## config.mk

```make
export PLATFORM = asap7
export DESIGN_NAME = led_sequencer
export DESIGN_NICKNAME = d
export VERILOG_FILES = /design/src/rtl/led_pkg.sv /design/src/rtl/tick_prescaler.sv /design/src/rtl/led_sequencer.sv
export SDC_FILE = /design/constraint.sdc
export NUM_CORES = 1
export LEC_CHECK = 0
export ABC_AREA = 1
export ABC_CLOCK_PERIOD_IN_PS = 460
export BUFFER_PORTS_ARGS = -buffer_cell BUFx2_ASAP7_75t_R
export CORE_MARGIN = 0.5
export CORE_UTILIZATION = 59
export CORNER = WC
export DETAILED_ROUTE_END_ITERATION = 12
export PLACE_DENSITY = 0.81
export SLEW_MARGIN = 10
export SYNTH_ARGS = -nofsm -noshare
export SYNTH_HDL_FRONTEND = slang
export SYNTH_SLANG_ARGS = --single-unit
export TNS_END_PERCENT = 1
```

## constraint.sdc

```tcl
# times in ps, capacitances in fF
create_clock -name clock -period 460 [get_ports clock]
set_clock_uncertainty 10 [all_clocks]
set_input_delay 92 -clock clock [delete_from_list [all_inputs] [get_ports clock]]
set_output_delay 92 -clock clock [all_outputs]
set_load 1 [all_outputs]
```

## src/rtl/led_pkg.sv

```systemverilog
// Shared types and constants for the LED pattern sequencer.
package led_pkg;

    // Pattern modes as encoded on the command interface.
    typedef enum logic [1:0] {
        MODE_BOUNCE = 2'b00,
        MODE_WALK   = 2'b01,
        MODE_BLINK  = 2'b10,
        MODE_PAUSE  = 2'b11
    } mode_e;

    // Travel direction of the lit LED in BOUNCE mode.
    typedef enum logic {
        DIR_UP   = 1'b0,
        DIR_DOWN = 1'b1
    } dir_e;

    // Per-bit LED levels; the bank is active-low.
    localparam logic LED_ALL_OFF = 1'b1;
    localparam logic LED_ALL_ON  = 1'b0;

endpackage : led_pkg

```

## src/rtl/tick_prescaler.sv

```systemverilog
// Divides the incoming tick strobe by (rate+1) and emits an advance strobe.
module tick_prescaler #(
    parameter int RATE_W = 4
) (
    input  logic              clock_i,
    input  logic              reset_i,
    input  logic              tick_i,
    input  logic [RATE_W-1:0] rate_i,
    input  logic              clear_i,
    input  logic              freeze_i,
    output logic              advance_o
);

    logic [RATE_W-1:0] tick_cnt_q;
    logic [RATE_W-1:0] tick_cnt_d;

    // Advance fires on the tick that completes a full count.
    assign advance_o = tick_i & ~freeze_i & (tick_cnt_q == rate_i);

    // Next count: clear wins, freeze holds, a tick counts or wraps.
    always_comb begin
        tick_cnt_d = tick_cnt_q;
        if (clear_i) begin
            tick_cnt_d = {RATE_W{1'b0}};
        end else if (freeze_i || !tick_i) begin
            tick_cnt_d = tick_cnt_q;
        end else if (tick_cnt_q == rate_i) begin
            tick_cnt_d = {RATE_W{1'b0}};
        end else begin
            tick_cnt_d = tick_cnt_q + {{(RATE_W-1){1'b0}}, 1'b1};
        end
    end

    // Tick counter register.
    always_ff @(posedge clock_i) begin
        if (reset_i) begin
            tick_cnt_q <= {RATE_W{1'b0}};
        end else begin
            tick_cnt_q <= tick_cnt_d;
        end
    end

endmodule : tick_prescaler

```

## src/rtl/led_sequencer.sv

```systemverilog
// LED pattern sequencer: command handshake, mode FSM and active-low LED datapath.
module led_sequencer
    import led_pkg::*;
#(
    parameter int WIDTH     = 8,
    parameter int RATE_W    = 4,
    parameter int INIT_RATE = 0
) (
    input  logic              clock,
    input  logic              reset,
    input  logic              tick,
    input  logic              cmd_valid,
    output logic              cmd_ready,
    input  logic [1:0]        cmd_mode,
    input  logic [RATE_W-1:0] cmd_rate,
    output logic [WIDTH-1:0]  LED,
    output logic              step
);

    localparam int POS_W = $clog2(WIDTH);
    localparam logic [POS_W-1:0] POS_MAX  = POS_W'(WIDTH - 1);
    localparam logic [POS_W-1:0] POS_ZERO = {POS_W{1'b0}};
    localparam logic [POS_W-1:0] POS_ONE  = POS_W'(1);
    localparam logic [WIDTH-1:0] LED_OFF  = {WIDTH{LED_ALL_OFF}};
    localparam logic [WIDTH-1:0] LED_ON   = {WIDTH{LED_ALL_ON}};

    // Active-low one-hot pattern lighting only LED p.
    function automatic logic [WIDTH-1:0] led_for_pos(input logic [POS_W-1:0] p);
        logic [WIDTH-1:0] one;
        one = {{(WIDTH-1){1'b0}}, 1'b1};
        return ~(one << p);
    endfunction

    mode_e             mode_q,      mode_d;
    dir_e              dir_q,       dir_d;
    logic [POS_W-1:0]  pos_q,       pos_d;
    logic [RATE_W-1:0] rate_q,      rate_d;
    logic              phase_q,     phase_d;
    logic              pending_q,   pending_d;
    mode_e             pend_mode_q, pend_mode_d;
    logic [RATE_W-1:0] pend_rate_q, pend_rate_d;
    logic [WIDTH-1:0]  led_q,       led_d;
    logic              step_q,      step_d;

    logic advance_s;
    logic accept_s;
    logic apply_s;

    assign cmd_ready = ~pending_q;
    assign LED       = led_q;
    assign step      = step_q;

    assign accept_s = cmd_valid & ~pending_q;
    assign apply_s  = pending_q & (advance_s | ((mode_q == MODE_PAUSE) & tick));

    tick_prescaler #(
        .RATE_W (RATE_W)
    ) u_prescaler (
        .clock_i   (clock),
        .reset_i   (reset),
        .tick_i    (tick),
        .rate_i    (rate_q),
        .clear_i   (apply_s),
        .freeze_i  (mode_q == MODE_PAUSE),
        .advance_o (advance_s)
    );

    // Next-state logic: apply a pending command, or step the current pattern.
    always_comb begin
        mode_d      = mode_q;
        dir_d       = dir_q;
        pos_d       = pos_q;
        rate_d      = rate_q;
        phase_d     = phase_q;
        pending_d   = pending_q;
        pend_mode_d = pend_mode_q;
        pend_rate_d = pend_rate_q;
        led_d       = led_q;
        step_d      = 1'b0;

        if (apply_s) begin
            // The advance that applies a command does not also step the pattern.
            mode_d    = pend_mode_q;
            rate_d    = pend_rate_q;
            pending_d = 1'b0;
            case (pend_mode_q)
                MODE_BLINK: begin
                    phase_d = 1'b1;
                    led_d   = LED_ON;
                    step_d  = 1'b1;
                end
                MODE_BOUNCE: begin
                    dir_d = (pos_q == POS_MAX) ? DIR_DOWN : DIR_UP;
                end
                default: begin
                end
            endcase
        end else if (advance_s) begin
            case (mode_q)
                MODE_BOUNCE: begin
                    if (dir_q == DIR_UP) begin
                        if (pos_q == POS_MAX) begin
                            pos_d = POS_MAX - POS_ONE;
                            dir_d = DIR_DOWN;
                        end else begin
                            pos_d = pos_q + POS_ONE;
                        end
                    end else begin
                        if (pos_q == POS_ZERO) begin
                            pos_d = POS_ONE;
                            dir_d = DIR_UP;
                        end else begin
                            pos_d = pos_q - POS_ONE;
                        end
                    end
                    led_d  = led_for_pos(pos_d);
                    step_d = 1'b1;
                end
                MODE_WALK: begin
                    pos_d  = (pos_q == POS_MAX) ? POS_ZERO : pos_q + POS_ONE;
                    led_d  = led_for_pos(pos_d);
                    step_d = 1'b1;
                end
                MODE_BLINK: begin
                    phase_d = ~phase_q;
                    led_d   = phase_d ? LED_ON : LED_OFF;
                    step_d  = 1'b1;
                end
                default: begin
                end
            endcase
        end else begin
            step_d = 1'b0;
        end

        // Apply and accept cannot coincide: accept needs pending clear, apply needs it set.
        if (accept_s) begin
            pending_d   = 1'b1;
            pend_mode_d = mode_e'(cmd_mode);
            pend_rate_d = cmd_rate;
        end else begin
            pending_d = pending_d;
        end
    end

    // Sequencer state and registered outputs; reset drops any pending command.
    always_ff @(posedge clock) begin
        if (reset) begin
            mode_q      <= MODE_BOUNCE;
            dir_q       <= DIR_UP;
            pos_q       <= POS_ZERO;
            rate_q      <= RATE_W'(INIT_RATE);
            phase_q     <= 1'b0;
            pending_q   <= 1'b0;
            pend_mode_q <= MODE_BOUNCE;
            pend_rate_q <= {RATE_W{1'b0}};
            led_q       <= led_for_pos(POS_ZERO);
            step_q      <= 1'b0;
        end else begin
            mode_q      <= mode_d;
            dir_q       <= dir_d;
            pos_q       <= pos_d;
            rate_q      <= rate_d;
            phase_q     <= phase_d;
            pending_q   <= pending_d;
            pend_mode_q <= pend_mode_d;
            pend_rate_q <= pend_rate_d;
            led_q       <= led_d;
            step_q      <= step_d;
        end
    end

endmodule : led_sequencer

```

; After elaboration in Yosys (flattened, before gate mapping)
; Index checks and enable logic that the tools add are counted.
[word_totals]
in_bits = 10
word_cells = 84
reg_bits = 31
output_inout_bits = 10
[classes]
add_sub_neg = 3
mux = 31
n_reduce_logical = 17
bitwise_logic = 12
eq_ne = 8
n_shift = 2
[op_table]
columns = operator, count
row1 = 8-bit two-way mux, 4
row2 = 8-bit one-hot mux with 3 select lines, 1
row3 = 3-bit two-way mux, 7
row4 = 1-bit two-way mux, 17
row5 = 8-bit NOT, 2
row6 = 1-bit by 3-bit left shift with 8-bit output (first input constant), 2
row7 = 3-bit AND reduction, 4
row8 = 2-bit nonzero test, 5
row9 = 2-bit == test (second input constant), 3
row10 = 3-bit one-hot mux with 2 select lines, 1
row11 = 1-bit bitwise AND, 5
row12 = 4-bit by 1-bit adder with 4-bit output (second input constant), 1
row13 = 4-bit == test, 1
row14 = 2-bit zero test, 2
row15 = 4-bit two-way mux, 1
row16 = 2-bit by 1-bit != test with 1-bit output (second input constant), 2
row17 = 1-bit NOT, 4
row18 = 4-bit nonzero test, 1
row19 = 3-bit by 1-bit adder with 3-bit output (second input constant), 1
row20 = 3-bit == test (second input constant), 1
row21 = 3-bit zero test, 1
row22 = 3-bit OR reduction, 1
row23 = 3-bit by 1-bit subtractor with 3-bit output (second input constant), 1
row24 = 2-bit by 1-bit == test with 1-bit output (second input constant), 1
row25 = other kinds (4), 4

; Logic depth before layout (Yosys ltp)
; Gate-level depths: netlist of the first run.
[logic_depth]
word_depth = 12
depth_mapped = 9
mapped_depth_nobuf = 8

; By module
; Synthesis of the first run repeated with hierarchy kept, for this count alone.
[unflattened]
hier_cells = 237
area_unflattened_um2 = 28.970
[modules_own_cells]
columns = mod, n_inst, area_each_um2, seq_area_each_um2, cells_each
row1 = led_sequencer, 1, 24.699, 7.873, 207
row2 = tick_prescaler, 1, 4.272, 1.166, 30

; Worst setup path after synthesis of the first run
; OpenSTA, ideal clock, no wires.
[synth_path]
path_type = register to register
from = register rate_q[2]
to = register led_q[1] (netlist: LED[1])
period_less_slack_ps = 396.3
arrival_time_ps = 356.4
required_time_ps = 420.2
stages_incl_launch_ff = 8
setup_ps = 29.8
n_path_buf = 0
path_slack_ps = 63.7
cell_sequence = DFFHQNx1 XOR2x2 NOR2x2 AOI21x1 NOR3x1 NOR2x2 NAND2x1 NAND3x1
[synth_between]
elab_chain_len = 6
elab_cells_between_ends = 9
classes_between = eq/ne (2) / mux (1) / bitwise (3) / reduce/logical (3)
[synth_lines]
columns = item, line
row1 = from (decl), led_sequencer.sv:37  ; logic [RATE_W-1:0] rate_q, rate_d;
row2 = from (signal assigned), led_sequencer.sv:152  ; rate_q <= RATE_W'(INIT_RATE);
row3 = from (signal assigned), led_sequencer.sv:163  ; rate_q <= rate_d;
row4 = 4-bit == test (*), tick_prescaler.sv:18  ; assign advance_o = tick_i & ~freeze_i & (tick_cnt_q == rate_i);
row5 = 1-bit bitwise AND (*), tick_prescaler.sv:18
row6 = 1-bit bitwise OR, led_sequencer.sv:54  ; assign apply_s = pending_q & (advance_s | ((mode_q == MODE_PAUSE) & tick));
row7 = 1-bit bitwise AND, led_sequencer.sv:54
row8 = "4-bit nonzero test (no source line), or another cell as far along", n/a
row9 = 3-bit AND reduction (no source line), n/a
row10 = to (signal assigned), led_sequencer.sv:157  ; led_q <= led_for_pos(POS_ZERO);
row11 = to (signal assigned), led_sequencer.sv:168  ; led_q <= led_d;
row12 = to (decl), led_sequencer.sv:42  ; logic [WIDTH-1:0] led_q, led_d;
; Every way passes the cells marked *; elsewhere a longest branch is shown, timed or not.
; A chain may end at the register's enable or synchronous reset.

; Worst setup path after layout of the first run
[layout_path]
from = register mode_q[1]
to = register led_q[4] (netlist: LED[4])
[layout_between]
elab_chain_len = 8
elab_cells_between_ends = 17
classes_between = eq/ne (4) / mux (3) / bitwise (6) / reduce/logical (4)
[layout_lines]
columns = item, line
row1 = from (decl), led_sequencer.sv:34  ; mode_e mode_q, mode_d;
row2 = from (signal assigned), led_sequencer.sv:160  ; mode_q <= mode_d;
row3 = 2-bit == test, "led_sequencer.sv:54, led_sequencer.sv:64"
row4 = 1-bit NOT, tick_prescaler.sv:18
row5 = 1-bit bitwise AND (2 in a row), tick_prescaler.sv:18
row6 = 1-bit bitwise OR, led_sequencer.sv:54
row7 = 1-bit bitwise AND, led_sequencer.sv:54
row8 = "4-bit nonzero test (no source line), or another cell as far along", n/a
row9 = 3-bit AND reduction (no source line), n/a
; Several ways; a longest one is shown, not always the timed one. The select of a mux whose other input is x is not followed.

==> results of run 1 <==
-- flip-flops by register name, indices dropped and copies added, names as in the netlist --
register,count
dir_q,1
step,1
pending_q,1
LED,8
pend_mode_q,2
pos_q,3
rate_q,4
pend_rate_q,4
u_prescaler.tick_cnt_q,4
mode_q,2
phase_q,1
-- layer usage --
layer,routed length [um],track usage,up-vias
M2,172,0.205,949
M1,-,-,793
M4,25,0.0235,13
M5,10,0.0325,0
M3,192,0.181,61
M6,0,0,0
M7,0,0,-
-- report_power, final --
part / internal, mW / leakage, nW / switching [mW] / total [mW]
Sequential: 0.0752 / 87.7 / 0.00594 / 0.0812
Combinational: 0.0333 / 262 / 0.0451 / 0.0787
Clock: 0.0196 / 11.9 / 0.0221 / 0.0416
Total: 0.128 / 362 / 0.0731 / 0.202
-- through the flow --
| stage | worst slack (ps) | hold slack (ps) | instances |
|---|---|---|---|
| global placement | 44.0 | 80.5 | 298 |
| detailed placement | 34.3 | 81.6 | 298 |
| global route | 8.12 | 31.0 | 306 |
| finish | 24.5 | 35.4 | 306 |
| CTS | 25.1 | 35.1 | 306 |
| floorplan | 63.7 | 77.4 | 235 |
-- cells by family after synthesis --
family	count (synthesis)
compound gates	68
xor+xnor	9
buf+inv	48
flops	31
simple gates	79
-- final timing paths --
check,startpoint,to,slack [ps],cells past startpoint
max reg2reg,mode_q[1]$_SDFFE_PP0P_,LED[4]$_SDFFE_PP1P_,24,7
min,cmd_valid,pending_q$_SDFFE_PP0P_,35,2
max,mode_q[1]$_SDFFE_PP0P_,LED[4]$_SDFFE_PP1P_,24,7
min reg2reg,rate_q[1]$_SDFFE_PP0P_,rate_q[1]$_SDFFE_PP0P_,81,1
-- layout by cell type, fill, tap and decap left out, drive strengths merged --
master,n
INV,38
DFFHQN,31
NAND2,31
BUF,31
NOR2,22
AO21,19
AOI21,17
OAI21,13
OA21,9
NAND3,9
OA211,8
AND2,7
XOR2,5
AND3,5
XNOR2,4
NOR3,2
OR3,2
AND4,1
AO22,1
OA22,1
-- worst max-delay path, stage by stage, from the launching register on --
cell and delay [ps]:
DFFHQNx1 117, NOR2x2 34, NOR2x1 40, NAND3x2 50, NOR2x2 48, NOR2x2 54
NAND2x1 30, NAND3x1 24
-- final cells by class --
class                           instances  area, um^2
Timing Repair Buffer                   24        1.75
Fill cell                             274        15.0
Sequential cell                        31        9.04
Multi-Input combinational cell        156        17.0
Inverter                               37        1.66
Clock buffer                            7       0.685
Clock inverter                          1      0.0729
Tap cell                               50        1.46
==> impl_metrics.tcl, run 1 <==
set metrics [dict create \
    status "finished, final reports clean" \
    crit_path_end_kind "register" \
    criticalPathCategory "reg2reg" \
    yosysMostFrequentCell "INVx1" \
    fin_util 0.679 \
    arrival_ps 477 \
    synth_nets 245 \
    fmax_ghz 2.30 \
    path_clk_slew_ps 51 \
    fin_area_um2 31.7 \
    peakVddDrop_v 0.00124 \
    vias 1816 \
    start_util 0.612 \
    cts_max_level 2 \
    drt_wl_total_um 401 \
    syn_to_final_growth_pct 11.0 \
    synth_xor_area_frac 0.0506 \
    synthCells 235 \
    synth_largest_area_cell "DFFHQNx1" \
    yosys_warnings 1 \
    synth_commonest_cells "INVx1, DFFHQNx1, NAND2x1" \
    synth_top_area_frac 0.317 \
    slew_violations 0 \
    required_ps 501 \
    place_congestion 0.520 \
    drc_errors 0 \
    setup-tns-final_ps 0 \
    cp-start-kind "register" \
    cts_tree "done" \
    cts_root_buffer "BUFx2" \
    max_cap_violations 0 \
    finalPower_mw 0.202 \
    synthSimpleGateAreaFrac 0.290 \
    hold_path.class "in2reg" \
    place_area_um2 30.9 \
    grt_usage 0.0911 \
    synth_comb_area_leader "simple AND/OR/NAND/NOR gates" \
    synth_fa_ha_area_frac 0 \
    cts_sinks 31 \
    cts-resized-gates 0 \
    synthFlopType "DFFHQNx1" \
    io_pins 20 \
    yosysSeqAreaShare 0.317 \
    syn_avg_cell_area_um2 0.121 \
    portBuffers 19 \
    cts_buffers 5 \
    synth.distinct_cells 25 \
    core_area_um2 46.7 \
    rsz0062_at_grt "no" \
    synth_compound_area_frac 0.256 \
    ant_nets 0 \
    die_area_um2 63.3 \
    drtIter0Drc 30 \
    antennaDiodeCount 0 \
    leakage_nw 362 \
    via_per_inst 5.93 \
    period_share 0.947 \
    wl_per_cell_um 1.31 \
    layout.nets 265 \
    clk_latency_ps 77 \
    drive_gt1_frac 0.305 \
    die_w_um 7.95 \
    fin_crit_ps 436 \
    dr.pass1.iters 2 \
    synth_area_leaders "DFFHQNx1, NAND2x1, AOI21x1" \
    async_reset_ff_frac 0 \
    post-cts-setup-buffers 0 \
    worstMarginPinSlew_ps 157 \
    worstPathMaxFanout 9 \
    grt_pass1_wl_um 695 \
    maxSlewHeadroom 0.511 \
    final-setup-viol-count 0 \
    dpl.hpwl_um 327 \
    netlist_area_um2 28.5 \
    clockBufferDepth 2 \
    synth_seq_cells 31 \
    hold_viol 0 \
    die_h_um 7.95 \
    grt_overflow_total 0 \
    hold_buffers 0 \
    rows 25 \
    grt_pass1_vias 1679 \
    grt_max_degree 13 \
    powerDensity_nw_per_um2 6360 \
]
Note: power is estimated with default switching activity, not from simulation.
==> run 2, diff against run 1 <==
CAP_MARGIN = 20   (was not set)
CORE_UTILIZATION = 30   (was 59)
PLACE_DENSITY = 0.48   (was 0.81)
==> run 2 against run 1 <==
  * Clock-buffer cell count is the same
  * Cell count grew 7.2%
  * Via count shrank 0.22%
  * Register-to-register slack gained 7 ps
  * Die area grew 83%
  * Sequential share of layout area shrank 0.64 points
  * Highest routed layer unchanged
  * Critical path depth grew 1
  * Sequential power is essentially flat
  * Critical endpoint unchanged
  * Core utilization shrank 32 points
  * Sequential cell count is the same
==> impl_metrics.tcl, run 2 (synthesis gave the netlist of run 1 again) <==
set metrics [dict create \
    syn_to_final_growth_pct 13.6 \
    cts_max_level 2 \
    max_cap_violations 0 \
    wl_m2_um 227 \
    drtIter0Drc 17 \
    status "finished, final reports clean" \
    reg2regPathDepth 8 \
    maxSlewHeadroom 0.497 \
    cts_tree "done" \
    cp-start-kind "register" \
    layout.nets 267 \
    m4_length_um 17 \
    hold_path.class "in2reg" \
    drc_errors 0 \
    cp_slowest_cell "DFFHQNx1" \
    powerDensity_nw_per_um2 6290 \
    die_h_um 10.8 \
    fin_crit_ps 428 \
    die_area_um2 116 \
    path_clk_slew_ps 53 \
    path_cells "NOR2x1 -> NAND2x1 -> NAND3x1 -> NAND2x1 -> INVx1 -> AOI21x1 -> OAI21x1 -> NAND3x1" \
    place_congestion 0.530 \
    ant_nets 0 \
    post-cts-setup-buffers 0 \
    fmax_ghz 2.33 \
    fillers 480 \
    largest_reg_flops 8 \
    cp-startpoint "pos_q[1]$_SDFFE_PP0P_" \
    dr_wl_m3_um 222 \
    antennaDiodeCount 0 \
    hold_path_depth 2 \
    worstPathMaxFanout 6 \
    crit_path_end_kind "register" \
    io_pins 20 \
    grt_usage 0.0551 \
    rows 35 \
    wl_per_cell_um 1.46 \
    peakVddDrop_v 0.00146 \
    cts_root_buffer "BUFx2" \
    die_w_um 10.8 \
    clockBufferDepth 2 \
    grt_overflow_total 0 \
    most-common-layout-cells "INVx1, DFFHQNx1, BUFx2" \
    fin_util 0.355 \
    final-setup-viol-count 0 \
    cts_sinks 31 \
    hold_buffers 0 \
    dr.pass1.iters 2 \
    cts_buffers 5 \
    portBuffers 19 \
    clk_latency_ps 78 \
    required_ps 502 \
    min-delay-start "cmd_valid" \
    r2r-start "pos_q[1]$_SDFFE_PP0P_" \
    criticalPathCategory "reg2reg" \
    vias 1812 \
    core_area_um2 91.3 \
    multi_input_area_um2 17.0 \
    dpl.hpwl_um 370 \
    slowest_delay_ps 122 \
    drive_gt1_frac 0.310 \
    grt_max_degree 13 \
    finalPower_mw 0.204 \
    period_share 0.931 \
    worstMarginPinSlew_ps 161 \
    r2r_slack_ps 32 \
    start_util 0.312 \
    grt_pass1_wl_um 785 \
    layout_commonest_cell "INVx1" \
    rsz0062_at_grt "no" \
    via_per_inst 5.52 \
    cts-resized-gates 0 \
    drt_wl_total_um 479 \
    hold_viol 0 \
    setup-tns-final_ps 0 \
    seq_area_um2 9.04 \
    arrival_ps 471 \
    grt_pass1_vias 1684 \
    slew_violations 0 \
    leakage_nw 365 \
]
[run 2: cell count changes in the layout (fill, tap and decap cells not counted)]
cell   change
BUFx2      +2
[run 2: per-layer routing]
layer,up-vias,part of all wire,GRT usage
M7,-,0,0
M6,0,0,0
M1,797,-,-
M2,952,0.47,0.136
M4,16,0.035,0.0126
M5,0,0.023,0.0190
M3,47,0.46,0.102
[run 2: final cells by class]
class | instances | share of cell area
sequential | 31 | 0.279
clock buffer | 7 | 0.0211
tap | 70 | 0.0630
multi-input combinational | 156 | 0.525
timing repair buffer | 26 | 0.0585
inverter | 37 | 0.0513
clock inverter | 1 | 0.00225
[run 2: final timing paths]
check / endpoint
max: LED[4]$_SDFFE_PP1P_
min: pending_q$_SDFFE_PP0P_
max reg2reg: LED[4]$_SDFFE_PP1P_
min reg2reg: rate_q[0]$_SDFFE_PP0P_
[run 2: metrics by stage]
stage | setup slack [ps] | hold slack [ps] | std cells | instance area [um^2]
after floorplan | 63.7 | 77.4 | 235 | 28.5
after global placement | 44.3 | 80.8 | 320 | 31.7
after detailed placement | 41.7 | 82.0 | 320 | 31.7
after CTS | 28.9 | 30.8 | 328 | 32.4
after global routing | 12.6 | 25.7 | 328 | 32.4
final | 31.7 | 32.8 | 328 | 32.4
[run 2: critical path: cells and delay by family (launching register included)]
family	cells	cell delay (ps)
compound gates	2	44
simple gates	5	196
flops	1	122
buf+inv	1	31
[run 2: power breakdown]
part           internal (mW)  total, mW  leakage (nW)  switching [mW]
combinational         0.0336     0.0798           265          0.0459
sequential            0.0751     0.0812          87.7         0.00598
clock                 0.0196     0.0429          11.9          0.0233
total                  0.128      0.204           365          0.0751
